## config.mk

```make
export PLATFORM = asap7
export DESIGN_NAME = cross_cnt_event_rx
export DESIGN_NICKNAME = d
export VERILOG_FILES = /design/src/rtl/cross_cnt_event_rx.sv
export SDC_FILE = /design/constraint.sdc
export NUM_CORES = 1
export LEC_CHECK = 0
export BUFFER_PORTS_ARGS = -buffer_cell BUFx2_ASAP7_75t_R
export CAP_MARGIN = 10
export CORE_UTILIZATION = 35
export CORNER = TC
export CTS_CLUSTER_DIAMETER = 5
export DETAILED_ROUTE_END_ITERATION = 7
export PLACE_DENSITY = 0.53
export SLEW_MARGIN = 20
export SYNTH_ARGS = -nofsm -noshare
export SYNTH_HDL_FRONTEND = slang
export SYNTH_SLANG_ARGS = --single-unit
```

## constraint.sdc

```tcl
# times in ps, capacitances in fF
create_clock -name clk_b -period 725 [get_ports clk_b]
set_input_delay 145 -clock clk_b [delete_from_list [all_inputs] [get_ports clk_b]]
set_output_delay 145 -clock clk_b [all_outputs]
set_load 1 [all_outputs]
```

## src/rtl/cross_cnt_event_rx.sv

```systemverilog
// cross_cnt_event_rx: turns a synchronized wrapping count into valid/ready events; CROSS_CNT_GRAY_IN_EN selects gray-coded cnt_b
module cross_cnt_event_rx #(
  parameter int W        = 8,
  parameter int PW       = 10,
  parameter int MAX_STEP = 8
) (
  input  logic          clk_b,
  input  logic          rst_b,
  input  logic [W-1:0]  cnt_b,
  output logic          evt_valid,
  input  logic          evt_ready,
  output logic [PW-1:0] pending,
  output logic          step_err,
  output logic          ovf,
  input  logic          clr_err
);
  localparam logic [W-1:0] MAX_D = W'(MAX_STEP);
  typedef enum logic {ALIGN, RUN} state_t;
  state_t state, state_nxt;
  logic [W-1:0] cnt_bin, last_cnt, delta_raw, delta;
  logic [PW:0] sum;
  logic run, big, acc, sat;
`ifdef CROSS_CNT_GRAY_IN_EN
  for (genvar g = 0; g < W; g++) begin : gray_dec
    assign cnt_bin[g] = ^cnt_b[W-1:g];
  end
`else
  assign cnt_bin = cnt_b;
`endif
  assign delta_raw = cnt_bin - last_cnt;
  assign big       = run && (delta_raw > MAX_D);
  assign delta     = (run && !big) ? delta_raw : '0;
  assign acc       = evt_valid & evt_ready;
  assign sum       = {1'b0, pending} + (PW+1)'(delta) - (PW+1)'(acc);
  assign sat       = sum[PW];
  // state register: ALIGN only for the first cycle after reset
  always_ff @(posedge clk_b)
    state <= rst_b ? ALIGN : state_nxt;
  // next state: ALIGN always moves to RUN, RUN is absorbing
  always_comb
    state_nxt = RUN;
  // outputs decoded from state and the pending register
  always_comb begin
    run       = (state == RUN);
    evt_valid = (pending != '0);
  end
  // count tracking, saturating pending queue and sticky error flags
  always_ff @(posedge clk_b) begin
    if (rst_b) begin
      last_cnt <= '0;
      pending  <= '0;
      step_err <= 1'b0;
      ovf      <= 1'b0;
    end else begin
      last_cnt <= cnt_bin;
      pending  <= sat ? '1 : sum[PW-1:0];
      step_err <= big | (step_err & ~clr_err);
      ovf      <= sat | (ovf & ~clr_err);
    end
  end
endmodule

```

Yosys cells after proc, flatten, opt, wreduce, memory -nomap -nowiden
Index checks and enable logic that the tools add are counted.
{"block": "word_totals", "ff_bits": 21, "latch_bits": 0, "ram_bits": 0, "romBits": 0, "out_inout_bits": 13, "wordCells": 21, "n_memories": 0}
{"block": "classes", "addsub": 3, "n_mul": 0, "n_div": 0, "order_cmp": 1, "eq_ne": 0, "shifts": 0, "n_mux": 2, "n_bitwise": 6, "reduce_logical": 4}
{"operator": "$add 10x8->11", "n": 1}
{"operator": "$sub 11x1->11", "n": 1}
{"operator": "$mux 10", "n": 1}
{"operator": "$reduce_bool 10->1", "n": 1}
{"operator": "$gt 8x4->1 const B", "n": 1}
{"operator": "$mux 8", "n": 1}
{"operator": "$sub 8x8->8", "n": 1}
{"operator": "$and 1x1->1", "n": 3}
{"operator": "$logic_and 1x1->1", "n": 2}
{"operator": "$or 1x1->1", "n": 2}
{"operator": "$logic_not 1->1", "n": 1}
{"operator": "$not 1->1", "n": 1}

Logic depth before layout (Yosys ltp)
Gate-level depths: netlist (run 1).
{"block": "logic_depth", "depth_word": 9, "ltp_mapped": 17, "depth_no_buf": 16}

Worst setup path before layout (run 1)
OpenSTA, ideal clock, no wires.
{"block": "synth_path", "path_type": "input to register", "from": "input cnt_b[0]", "to": "register pending[5]", "setup_ps": 20.1, "arrival_time_ps": 605.5, "t_required_ps": 704.9, "slack_ps": 99.4, "stages": 17, "cell_sequence": "NOR2x1 -> FAx1 -> AO21x1 -> AO22x1 -> XNOR2x2 -> AO21x1 -> NOR3x2 -> AND2x2 -> XOR2x2 -> OR2x2 -> FAx1 -> OA31x2 -> OR3x1 -> AND2x2 -> AND3x1 -> BUFx6f -> OA31x2"}
{"block": "synth_between", "elab_chain_len": 9}
{"item": "from (decl)", "line": "9", "source": "input logic [W-1:0] cnt_b,"}
{"item": "$sub 8x8->8 (*)", "line": "30", "source": "assign delta_raw = cnt_bin - last_cnt;"}
{"item": "$gt 8x4->1", "line": "31", "source": "assign big = run && (delta_raw > MAX_D);"}
{"item": "$logic_and 1x1->1", "line": "31"}
{"item": "$logic_not 1->1", "line": "32", "source": "assign delta = (run && !big) ? delta_raw : '0;"}
{"item": "$logic_and 1x1->1", "line": "32"}
{"item": "$mux 8 (*)", "line": "32"}
{"item": "$add 10x8->11 (*)", "line": "34", "source": "assign sum = {1'b0, pending} + (PW+1)'(delta) - (PW+1)'(acc);"}
{"item": "$sub 11x1->11 (*)", "line": "34"}
{"item": "$mux 10 (*)", "line": "56", "source": "pending <= sat ? '1 : sum[PW-1:0];"}
{"item": "to (signal assigned)", "line": "56"}
{"item": "to (decl)", "line": "12", "source": "output logic [PW-1:0] pending,"}
Mark *: on every way between the ends. The rest lies on a longest branch, timed or not.
A chain may end at the register's enable or synchronous reset.

Final worst setup path (run 1)
{"block": "layout_path", "from": "input cnt_b[0]", "to": "register pending[6]"}
The elaborated chain is that of the path after synthesis.

==> impl_metrics.csv, run 1 <==
group,metric,value,unit
run_status,run_status,"finished clean",
detailed_routing,route.vias.total,1766,
worst_setup_path,critical_path.max_stage_delay,59,ps
power,power_per_cell_area,8210,nW/um2
worst_setup_path,worst_setup_ep_type,"flop",
flow_run,max_cap_violations,0,
worst_setup_path,setup.worst_path.class,"primary input to flop",
detailed_routing,post-route-drc-count,0,
layout,area_growth,12.9,%
detailed_routing,via_count_normalized_by_instance_count,6.33,
worst_setup_path,worst_ep_arrival_time,682,ps
worst_setup_path,cp_max_fo,10,
power,static-leakage-power,22.4,nW
floorplan,dieHeight,10.6,um
timing,timing_worst_slew_pin_value,132,ps
placement,port-buffer-count,24,
worst_setup_path,crit-reg2reg-launch,"last_cnt[1]$_SDFF_PP0_",
worst_setup_path,timing.critical_path.cells,"BUFx2, NOR2x1, FAx1, AO21x1, AO22x1, XNOR2x2, AO21x1, NOR3x2, AND2x2, XOR2x2, OR2x2, FAx1, OA31x2, OR3x1, AND2x2, AND3x1, OA31x2",
logic_synthesis,ys_seq_area_frac,0.236,
layout,n_antenna_cell,0,
logic_synthesis,yosys_warnings,1,
hold_path,whs_endpoint,"pending[9]$_SDFF_PP0_",
global_routing,grt.overflow.total,0,
floorplan,core_region_area,71.4,um2
logic_synthesis,syn-num-nets,211,
logic_synthesis,synth_top_cell_by_area,"DFFHQNx1",
floorplan,chipWidth,10.6,um
detailed_routing,m2Wirelength,221,um
timing,setup_repair_after_global_routing_missed_its_margin,"no",
clock_tree,cts_max_level,1,
placement,gpl.final_weighted_congestion,0.536,
power,power.clock.fraction,0.127,
detailed_routing,routed-wl-m3,192,um
logic_synthesis,syn_area,25.9,um2
logic_synthesis,post-synth-top-area-fraction,0.236,
timing,finClkSkew,6.61,ps
logic_synthesis,synthArstFlopShare,0,
placement,post-place-cells,275,
timing,timing.final.hold_violations,0,
detailed_routing,final_antenna_net_count,0,
clock_tree,number_of_buffers_inserted_for_hold_repair_after_clock_tree_synthesis,0,
clock_tree,cts.repair_timing.setup_buffer_count,0,
layout,design_area,29.3,um2
clock_tree,root_buffer,"BUFx2",
worst_setup_path,cp.buffers_inverters,1,
worst_setup_path,crit_slowest_cell,"AND3x1",
logic_synthesis,syn_area_per_cell,0.132,um2
timing,timing.final.setup_violations,0,
layout,final_nets,232,
clock_tree,post_cts.resized_instances,0,
global_routing,grt_max_degree,20,
floorplan,row_count,31,
placement,placement.cell_area,28.6,um2
power,p_int,0.146,mW
timing,layout_min_cycle_time,644,ps
hold_path,hp-class,"flop to flop",
floorplan,die-area,112,um2
clock_tree,tritoncts,"built",
worst_setup_path,timing.reg2reg.setup_slack,117,ps
detailed_routing,routed_wire_length_per_instance,1.65,um
logic_synthesis,yosys_most_used_dff,"DFFHQNx1",
power,proportion_of_total_power_due_to_net_switching,0.391,
timing,totalNegativeSetupSlack,0,ps
floorplan,io-pin-count,25,
timing,fmax,1.55,GHz
global_routing,via_count_of_the_first_global_routing_pass,1612,
detailed_routing,first_pass_drt_iterations,2,
clock_tree,cts_inserted_buffers,3,
layout,fin_cells,279,
clock_tree,cts_sinks,21,
detailed_routing,wl,461,um
logic_synthesis,synth.distinct_cells,40,
global_routing,first_pass_grt_wire_length,764,um
logic_synthesis,number_of_synthesized_register_bits,21,
logic_synthesis,synthTopCellsByCount,"DFFHQNx1, INVx1, OA21x2",
timing,final_slew_viol_count,0,
timing,worst_slew_margin_rel,0.587,
hold_path,hold_path.startpoint,"pending[9]$_SDFF_PP0_",
power,net_switching,0.0939,mW
logic_synthesis,synth_top_cells_by_area,"DFFHQNx1, XNOR2x2, OA31x2, OA21x2, AND2x2",
floorplan,starting_density_of_the_core,0.363,
global_routing,grt_util_all_layers,0.0522,
worst_setup_path,critPathRequiredTime,763,ps
hold_path,timing.hold.worst_path_depth,1,
power,comb_pwr_share,0.612,
detailed_routing,route.m4.wl,34,um
power,worst_ir_drop_vdd,1.57,mV
placement,detailed_place_hpwl,364,um
power,seq_power_share,0.261,
clock_tree,clk_transition_reported_paths,41,ps
worst_setup_path,critical_path.reg2reg.endpoint,"pending[6]$_SDFF_PP0_",
layout,drive_above_1_share,0.429,
worst_setup_path,gate_family_responsible_for_the_most_delay_along_the_worst_path,"simple AND/OR/NAND/NOR gates",
logic_synthesis,postSynthCellCount,197,
clock_tree,clk-insertion-delay-late,52,ps
detailed_routing,count_of_routing_violations_after_the_opening_detailed_route_iteration,24,
worst_setup_path,worst-r2r-cell-count,16,
worst_setup_path,worstSetupStartpointType,"primary input",
timing,finalCritPeriodShare,0.888,
clock_tree,clk_buf_depth,2,
timing,timing.hold.ws,65.9,ps
## through the flow
| step | power (mW) | setup WS, ps | utilization |
|---|---|---|---|
| floorplan | 0.195 | 99.4 | - |
| finish | 0.240 | 81.2 | 0.410 |
| global route | 0.250 | 62.9 | 0.410 |
| CTS | 0.242 | 83.2 | 0.410 |
| detailed placement | 0.212 | 23.7 | 0.401 |
| global placement | 0.212 | 34.0 | 0.401 |
## final cells by class
cell class                 count  area [um2]
clock buffer                   4       0.656
fill                         350        42.2
inverter                      21       0.919
multi-input combinational    147        18.0
sequential                    21        6.12
tap                           62        1.81
timing repair buffer          24        1.75
## worst max path at each step
stage | from | end | depth (start not counted)
2_1_floorplan | cnt_b[0] | pending[5]$_SDFF_PP0_ | 17
3_3_place_gp | cnt_b[0] | pending[8]$_SDFF_PP0_ | 17
3_5_place_dp | cnt_b[0] | pending[6]$_SDFF_PP0_ | 17
4_1_cts | cnt_b[0] | pending[6]$_SDFF_PP0_ | 17
5_1_grt | cnt_b[0] | pending[6]$_SDFF_PP0_ | 17
6_report | cnt_b[0] | pending[6]$_SDFF_PP0_ | 17
## power groups by stage
stage	Clock [mW]	Combinational [mW]	Sequential, mW
after floorplan	0	0.139	0.0556
after global placement	0	0.147	0.0649
after detailed placement	0	0.147	0.0645
final	0.0305	0.147	0.0627
after CTS	0.0310	0.148	0.0627
after global routing	0.0320	0.154	0.0638
## routing by layer
metal / part of all wire / track usage / vias to the layer above
M1: - / - / 717
M5: 0.026 / 0.0140 / 0
M7: 0 / 0 / -
M6: 0 / 0 / 0
M2: 0.48 / 0.136 / 965
M4: 0.074 / 0.0174 / 12
M3: 0.42 / 0.0882 / 72
## sequential cells by signal, indices dropped and copies added, names as in the netlist
register / flops
pending: 10
last_cnt: 8
ovf: 1
run: 1
step_err: 1
## layout by cell type, fill, tap and decap left out, types with 8 or more instances in the layout
master | Yosys | layout
DFFHQNx1 | 21 | 21
NOR2x1 | 12 | 12
AND3x1 | 9 | 9
NAND2x1 | 8 | 8
OA21x2 | 16 | 16
XNOR2x2 | 12 | 12
BUFx2 | 2 | 27
OA31x2 | 8 | 8
INVx1 | 21 | 21
AND2x2 | 12 | 12
## worst reg2reg max path, stage delays in order (launching register included)
cell and delay [ps]:
DFFHQNx1 71, INVx1 20, FAx1 34, AO21x1 25, AO22x1 24, XNOR2x2 35, AO21x1 30, NOR3x2 28
AND2x2 32, XOR2x2 30, OR2x2 25, FAx1 41, OA31x2 46, OR3x1 20, AND2x2 25, AND3x1 59
OA31x2 49
## logic make-up after synthesis
family | count (synthesis) | synth area share
AOI/OAI and AO/OA | 51 | 0.259
xor gates and xnor gates | 23 | 0.146
adders and majority gates | 3 | 0.0208
buffers and inverters | 29 | 0.0692
DFF | 21 | 0.236
and+or+nand+nor | 70 | 0.269
(Power assumes the default switching activity.)
==> run 2, diff against run 1 <==
==> constraint.sdc (replaced) <==
# times in ps, capacitances in fF
create_clock -name clk_b -period 725 [get_ports clk_b]
set_input_delay 36.25 -clock clk_b [delete_from_list [all_inputs] [get_ports clk_b]]
set_output_delay 36.25 -clock clk_b [all_outputs]
set_load 1 [all_outputs]
==> run 2 against run 1 <==
Compared with the run above: power shrank 5.7%; core utilization shrank 0.41 points; sequential share of layout area grew 0.21 points; global-route usage shrank 0.12 points; first-iteration DRC count grew 4.2%; non-clock buffer count grew 1; worst hold slack lost 63 ps; critical path depth shrank 1; cell area shrank 1.0%; via count shrank 2.3%; sequential cell count is the same.
==> impl_metrics.csv, run 2 (same netlist as run 1, synthesis figures left out) <==
group,metric,value,unit
layout,fillCellCount,383,
timing,finClkSkew,4.08,ps
timing,layout_min_cycle_time,601,ps
detailed_routing,routed-wl-m3,193,um
layout,top_register_by_number_of_flip_flops,"pending",
power,static-leakage-power,21.8,nW
layout,area_growth,11.8,%
worst_setup_path,worst_ep_arrival_time,639,ps
clock_tree,cts_inserted_buffers,3,
detailed_routing,post-route-drc-count,0,
worst_setup_path,crit_end,"pending[8]$_SDFF_PP0_",
layout,largest_reg_flops,10,
layout,largest_registers,"pending: 10 flops, last_cnt: 8 flops",
detailed_routing,route.m4.wl,33,um
floorplan,row_count,31,
floorplan,core_region_area,71.4,um2
placement,port-buffer-count,24,
worst_setup_path,critPathRequiredTime,763,ps
run_status,run_status,"finished clean",
worst_setup_path,setup.worst_path.class,"flop to flop",
timing,fmax,1.66,GHz
clock_tree,cts.repair_timing.setup_buffer_count,0,
timing,setup_repair_after_global_routing_missed_its_margin,"no",
layout,final_nets,233,
detailed_routing,routed_wire_length_per_instance,1.61,um
clock_tree,clk_transition_reported_paths,38,ps
power,worst_ir_drop_vdd,1.66,mV
clock_tree,tritoncts,"built",
detailed_routing,count_of_routing_violations_after_the_opening_detailed_route_iteration,25,
flow_run,max_cap_violations,0,
timing,timing.hold.ws,3.35,ps
clock_tree,clk-insertion-delay-late,48,ps
worst_setup_path,timing.reg2reg.setup_slack,124,ps
timing,timing_worst_slew_pin_value,125,ps
floorplan,starting_density_of_the_core,0.363,
worst_setup_path,crit-reg2reg-launch,"last_cnt[1]$_SDFF_PP0_",
timing,worst_slew_margin_rel,0.609,
power,power_per_cell_area,7820,nW/um2
detailed_routing,first_pass_drt_iterations,2,
clock_tree,cts_sinks,21,
clock_tree,clk_buf_depth,2,
detailed_routing,via_count_normalized_by_instance_count,6.16,
clock_tree,cts_max_level,1,
global_routing,grt_util_all_layers,0.0510,
worst_setup_path,cp-startpoint,"last_cnt[1]$_SDFF_PP0_",
worst_setup_path,worstSetupStartpointType,"flop",
global_routing,via_count_of_the_first_global_routing_pass,1642,
floorplan,dieHeight,10.6,um
layout,most-common-layout-cells,"BUFx2, INVx1, DFFHQNx1, OA21x2",
detailed_routing,wl,452,um
timing,timing.final.setup_violations,0,
global_routing,grt.overflow.total,0,
layout,n_antenna_cell,0,
detailed_routing,final_antenna_net_count,0,
worst_setup_path,critical_path.reg2reg.endpoint,"pending[8]$_SDFF_PP0_",
placement,placement.cell_area,28.6,um2
hold_path,timing.hold.worst_path_depth,2,
detailed_routing,route.vias.total,1725,
worst_setup_path,worst_setup_ep_type,"flop",
timing,finalCritPeriodShare,0.829,
layout,design_area,29.0,um2
placement,detailed_place_hpwl,361,um
timing,totalNegativeSetupSlack,0,ps
clock_tree,root_buffer,"BUFx2",
floorplan,die-area,112,um2
layout,drive_above_1_share,0.431,
hold_path,hp-class,"primary input to flop",
timing,final_slew_viol_count,0,
global_routing,first_pass_grt_wire_length,747,um
global_routing,grt_max_degree,20,
worst_setup_path,cp_max_fo,10,
layout,most_common_library_cell_in_the_layout_ignoring_fill_and_taps,"BUFx2",
placement,gpl.final_weighted_congestion,0.536,
floorplan,chipWidth,10.6,um
timing,timing.final.hold_violations,0,
detailed_routing,m2Wirelength,212,um
worst_setup_path,worst-r2r-cell-count,16,
floorplan,io-pin-count,25,
## run 2: cell types whose count changed in the layout (fill, tap and decap cells not counted), sizes merged
cell	delta
BUF	+1
## run 2: worst max-delay path, stage by stage (launching register included)
cell and delay [ps]:
DFFHQNx1 70, INVx1 20, FAx1 34, AO21x1 25, AO22x1 24, XNOR2x2 35
AO21x1 31, NOR3x2 28, AND2x2 30, XOR2x2 30, OR2x2 25, FAx1 41
OA31x2 45, OR3x1 21, AND2x2 25, AND3x1 57, OA31x2 47
## run 2: layout make-up
class,instances,area (um2),share of cell area
clock buffer,4,0.292,0.0101
inverter,21,0.919,0.0317
multi-input combinational,147,18.0,0.622
sequential,21,6.12,0.211
tap,62,1.81,0.0624
timing repair buffer,25,1.82,0.0629
## run 2: layer usage
layer	global-route usage	part of all wire	vias to the layer above
M4	0.0178	0.073	10
M2	0.128	0.47	929
M3	0.0898	0.43	65
M5	0.0143	0.027	0
M7	0	0	-
M6	0	0	0
M1	-	-	721
## run 2: how the worst min path moves through the flow
stage                     startpoint  slack, ps                     end
after floorplan                rst_b         32   pending[9]$_SDFF_PP0_
after global placement         rst_b         54   pending[9]$_SDFF_PP0_
after detailed placement       rst_b         54   pending[9]$_SDFF_PP0_
after CTS                   cnt_b[7]          2  last_cnt[7]$_SDFF_PP0_
after global routing        cnt_b[7]          1  last_cnt[7]$_SDFF_PP0_
final                       cnt_b[7]          3  last_cnt[7]$_SDFF_PP0_
## run 2: report_power, final
| group | total, mW | switching, mW | leakage, nW | internal, mW |
|---|---|---|---|---|
| logic | 0.147 | 0.0671 | 16.8 | 0.0800 |
| clock network | 0.0168 | 0.0111 | 0.273 | 0.00565 |
| registers | 0.0626 | 0.0142 | 4.75 | 0.0484 |
| total | 0.227 | 0.0924 | 21.8 | 0.134 |
## run 2: stage by stage
stage	cells	total power [mW]	util	worst slack (ps)
final	280	0.227	0.406	124
after global routing	280	0.236	0.406	101
after CTS	280	0.228	0.406	122
after detailed placement	275	0.212	0.401	126
after global placement	275	0.213	0.401	133
after floorplan	197	0.195	-	175
## run 2: timing repair
| item | CTS | global route |
|---|---|---|
| endpoints found under the hold margin | 2 | 0 |
| hold buffers | 1 | 0 |
| gates resized for setup | 0 | 0 |
==> run 3, diff against run 2 <==
--- a/config.mk
+++ b/config.mk
@@ -11,7 +11,7 @@
 export CORNER = TC
 export CTS_CLUSTER_DIAMETER = 5
 export DETAILED_ROUTE_END_ITERATION = 7
-export PLACE_DENSITY = 0.53
+export PLACE_DENSITY = 0.54
 export SLEW_MARGIN = 20
 export SYNTH_ARGS = -nofsm -noshare
 export SYNTH_HDL_FRONTEND = slang
==> constraint.sdc (replaced) <==
# times in ps, capacitances in fF
create_clock -name clk_b -period 530 [get_ports clk_b]
set_input_delay 26.5 -clock clk_b [delete_from_list [all_inputs] [get_ports clk_b]]
set_output_delay 26.5 -clock clk_b [all_outputs]
set_load 1 [all_outputs]
==> run 3 against run 2 <==
Compared with the run above: critical path depth up 1; global-route usage up 0.48 points; register-to-register slack worse by 120 ps; setup slack worse by 120 ps; clock skew up 0.71 ps; via count up 11%.
==> impl_metrics.csv, run 3 (same netlist as run 1, synthesis figures left out) <==
group,metric,value,unit
run_status,run_status,"finished clean",
clock_tree,cts_max_level,1,
hold_path,hp-class,"primary input to flop",
detailed_routing,route.m4.wl,38,um
detailed_routing,route.vias.total,1919,
worst_setup_path,timing.reg2reg.setup_slack,8,ps
global_routing,first_pass_grt_wire_length,820,um
global_routing,via_count_of_the_first_global_routing_pass,1858,
worst_setup_path,path_depth,17,
worst_setup_path,gate_family_responsible_for_the_most_delay_along_the_worst_path,"simple AND/OR/NAND/NOR gates",
clock_tree,cts_inserted_buffers,3,
global_routing,grt.overflow.total,0,
detailed_routing,wl,488,um
layout,n_antenna_cell,0,
detailed_routing,post-route-drc-count,0,
worst_setup_path,crit-reg2reg-launch,"last_cnt[0]$_SDFF_PP0_",
timing,timing.final.setup_violations,0,
clock_tree,cts_sinks,21,
detailed_routing,routed-wl-m3,221,um
worst_setup_path,crit_end,"pending[5]$_SDFF_PP0_",
power,worst_ir_drop_vdd,2.75,mV
detailed_routing,count_of_routing_violations_after_the_opening_detailed_route_iteration,41,
flow_run,max_cap_violations,0,
floorplan,row_count,31,
floorplan,io-pin-count,25,
timing,finClkSkew,4.79,ps
timing,final_slew_viol_count,0,
detailed_routing,routed_wire_length_per_instance,1.53,um
floorplan,dieHeight,10.6,um
worst_setup_path,worst-r2r-cell-count,17,
layout,final_nets,272,
layout,area_growth,26.4,%
worst_setup_path,critical_path.reg2reg.endpoint,"pending[5]$_SDFF_PP0_",
worst_setup_path,cp_max_fo,3,
layout,most_common_library_cell_in_the_layout_ignoring_fill_and_taps,"BUFx2",
worst_setup_path,critPathRequiredTime,567,ps
layout,most-common-layout-cells,"BUFx2, BUFx3, INVx1, DFFHQNx1, OA21x2",
worst_setup_path,cp.buffers_inverters,1,
worst_setup_path,critical_path.max_stage_delay,63,ps
timing,finalCritPeriodShare,0.986,
worst_setup_path,timing.critical_path.cells,"NOR2x1, FAx1, AO21x1, AO221x1, AND3x1, NOR2x1, AND3x1, AND2x4, XOR2x2, OR2x2, FAx1, OA31x2, OR3x1, AND2x2, AND3x4, BUFx6f, OA31x2",
layout,largest_reg_flops,10,
layout,drive_above_1_share,0.529,
worst_setup_path,cp-startpoint,"last_cnt[0]$_SDFF_PP0_",
timing,layout_min_cycle_time,522,ps
floorplan,chipWidth,10.6,um
detailed_routing,final_antenna_net_count,0,
worst_setup_path,crit_slowest_cell,"DFFHQNx1",
detailed_routing,first_pass_drt_iterations,2,
power,static-leakage-power,27.9,nW
timing,timing.final.hold_violations,0,
placement,detailed_place_hpwl,379,um
timing,fmax,1.91,GHz
detailed_routing,via_count_normalized_by_instance_count,6.02,
global_routing,grt_max_degree,20,
worst_setup_path,worst_setup_ep_type,"flop",
power,power_per_cell_area,10400,nW/um2
placement,gpl.final_weighted_congestion,0.538,
clock_tree,root_buffer,"BUFx2",
floorplan,starting_density_of_the_core,0.363,
worst_setup_path,worstSetupStartpointType,"flop",
layout,top_register_by_number_of_flip_flops,"pending",
placement,pre_cts_ws,-10.5,ps
timing,setup_repair_after_global_routing_missed_its_margin,"yes",
clock_tree,tritoncts,"built",
layout,largest_registers,"pending: 10 flops, last_cnt: 8 flops",
floorplan,core_region_area,71.4,um2
timing,timing_worst_slew_pin_value,130,ps
detailed_routing,m2Wirelength,215,um
floorplan,die-area,112,um2
clock_tree,clk_transition_reported_paths,39,ps
clock_tree,clk_buf_depth,2,
placement,port-buffer-count,24,
clock_tree,clk-insertion-delay-late,49,ps
worst_setup_path,setup.worst_path.class,"flop to flop",
timing,worst_slew_margin_rel,0.592,
worst_setup_path,worst_ep_arrival_time,560,ps
timing,postLayoutSetupSlackWorst,7.67,ps
global_routing,grt_util_all_layers,0.0558,
power,total_power,0.342,mW
timing,timing.hold.ws,10.3,ps
[run 3: worst register-to-register path: stages, from the launching register on]
cell      delay [ps]
DFFHQNx1          63
NOR2x1            18
FAx1              24
AO21x1            30
AO221x1           36
AND3x1            24
NOR2x1            15
AND3x1            32
AND2x4            24
XOR2x2            28
OR2x2             26
FAx1              34
OA31x2            39
OR3x1             20
AND2x2            25
AND3x4            30
BUFx6f            19
OA31x2            26
[run 3: what timing repair did]
action / 4_1_cts / 5_1_grt
pin swaps: 13 / 16
hold endpoints to repair: 8 / 1
resized for setup: 5 / 1
setup buffers: 4 / 3
setup endpoints to repair: 10 / 10
hold buffers: 9 / 1
[run 3: how the worst min path moves through the flow]
stage	slack [ps]	from	cells past startpoint	to
finish	10	cnt_b[0]	3	last_cnt[0]$_SDFF_PP0_
floorplan	22	rst_b	1	pending[9]$_SDFF_PP0_
global placement	45	rst_b	2	pending[9]$_SDFF_PP0_
CTS	0.5	cnt_b[4]	2	last_cnt[4]$_SDFF_PP0_
detailed placement	45	rst_b	2	pending[9]$_SDFF_PP0_
global route	7	cnt_b[0]	3	last_cnt[0]$_SDFF_PP0_
[run 3: cell type report]
class,instances,area (um2)
fillers,380,38.7
clock buffers,4,0.423
flip-flops and latches,21,6.12
repair buffers,64,5.28
inverters,21,0.919
multi-input cells,147,18.2
well taps,62,1.81
[run 3: metrics by stage]
stage | std cells | area, um2 | utilization | TNS [ps]
final | 319 | 32.8 | 0.459 | 0
after global routing | 319 | 32.8 | 0.459 | -68.8
after CTS | 315 | 32.4 | 0.454 | 0
after detailed placement | 299 | 30.8 | 0.432 | -70.0
after global placement | 299 | 30.8 | 0.432 | -37.2
after floorplan | 197 | 26.0 | - | -59.2
[run 3: power breakdown]
part | total, mW | leakage, nW | internal, mW | switching (mW)
clock | 0.0292 | 0.512 | 0.0138 | 0.0154
sequential | 0.0758 | 4.75 | 0.0661 | 0.00964
combinational | 0.237 | 22.7 | 0.130 | 0.107
[run 3: metal layers]
layer	vias to the layer above	part of all wire	global-route usage
M6	0	0	0
M5	0	0.027	0.0125
M4	11	0.078	0.0210
M1	796	-	-
M2	1026	0.44	0.136
M3	86	0.45	0.102
M7	-	0	0
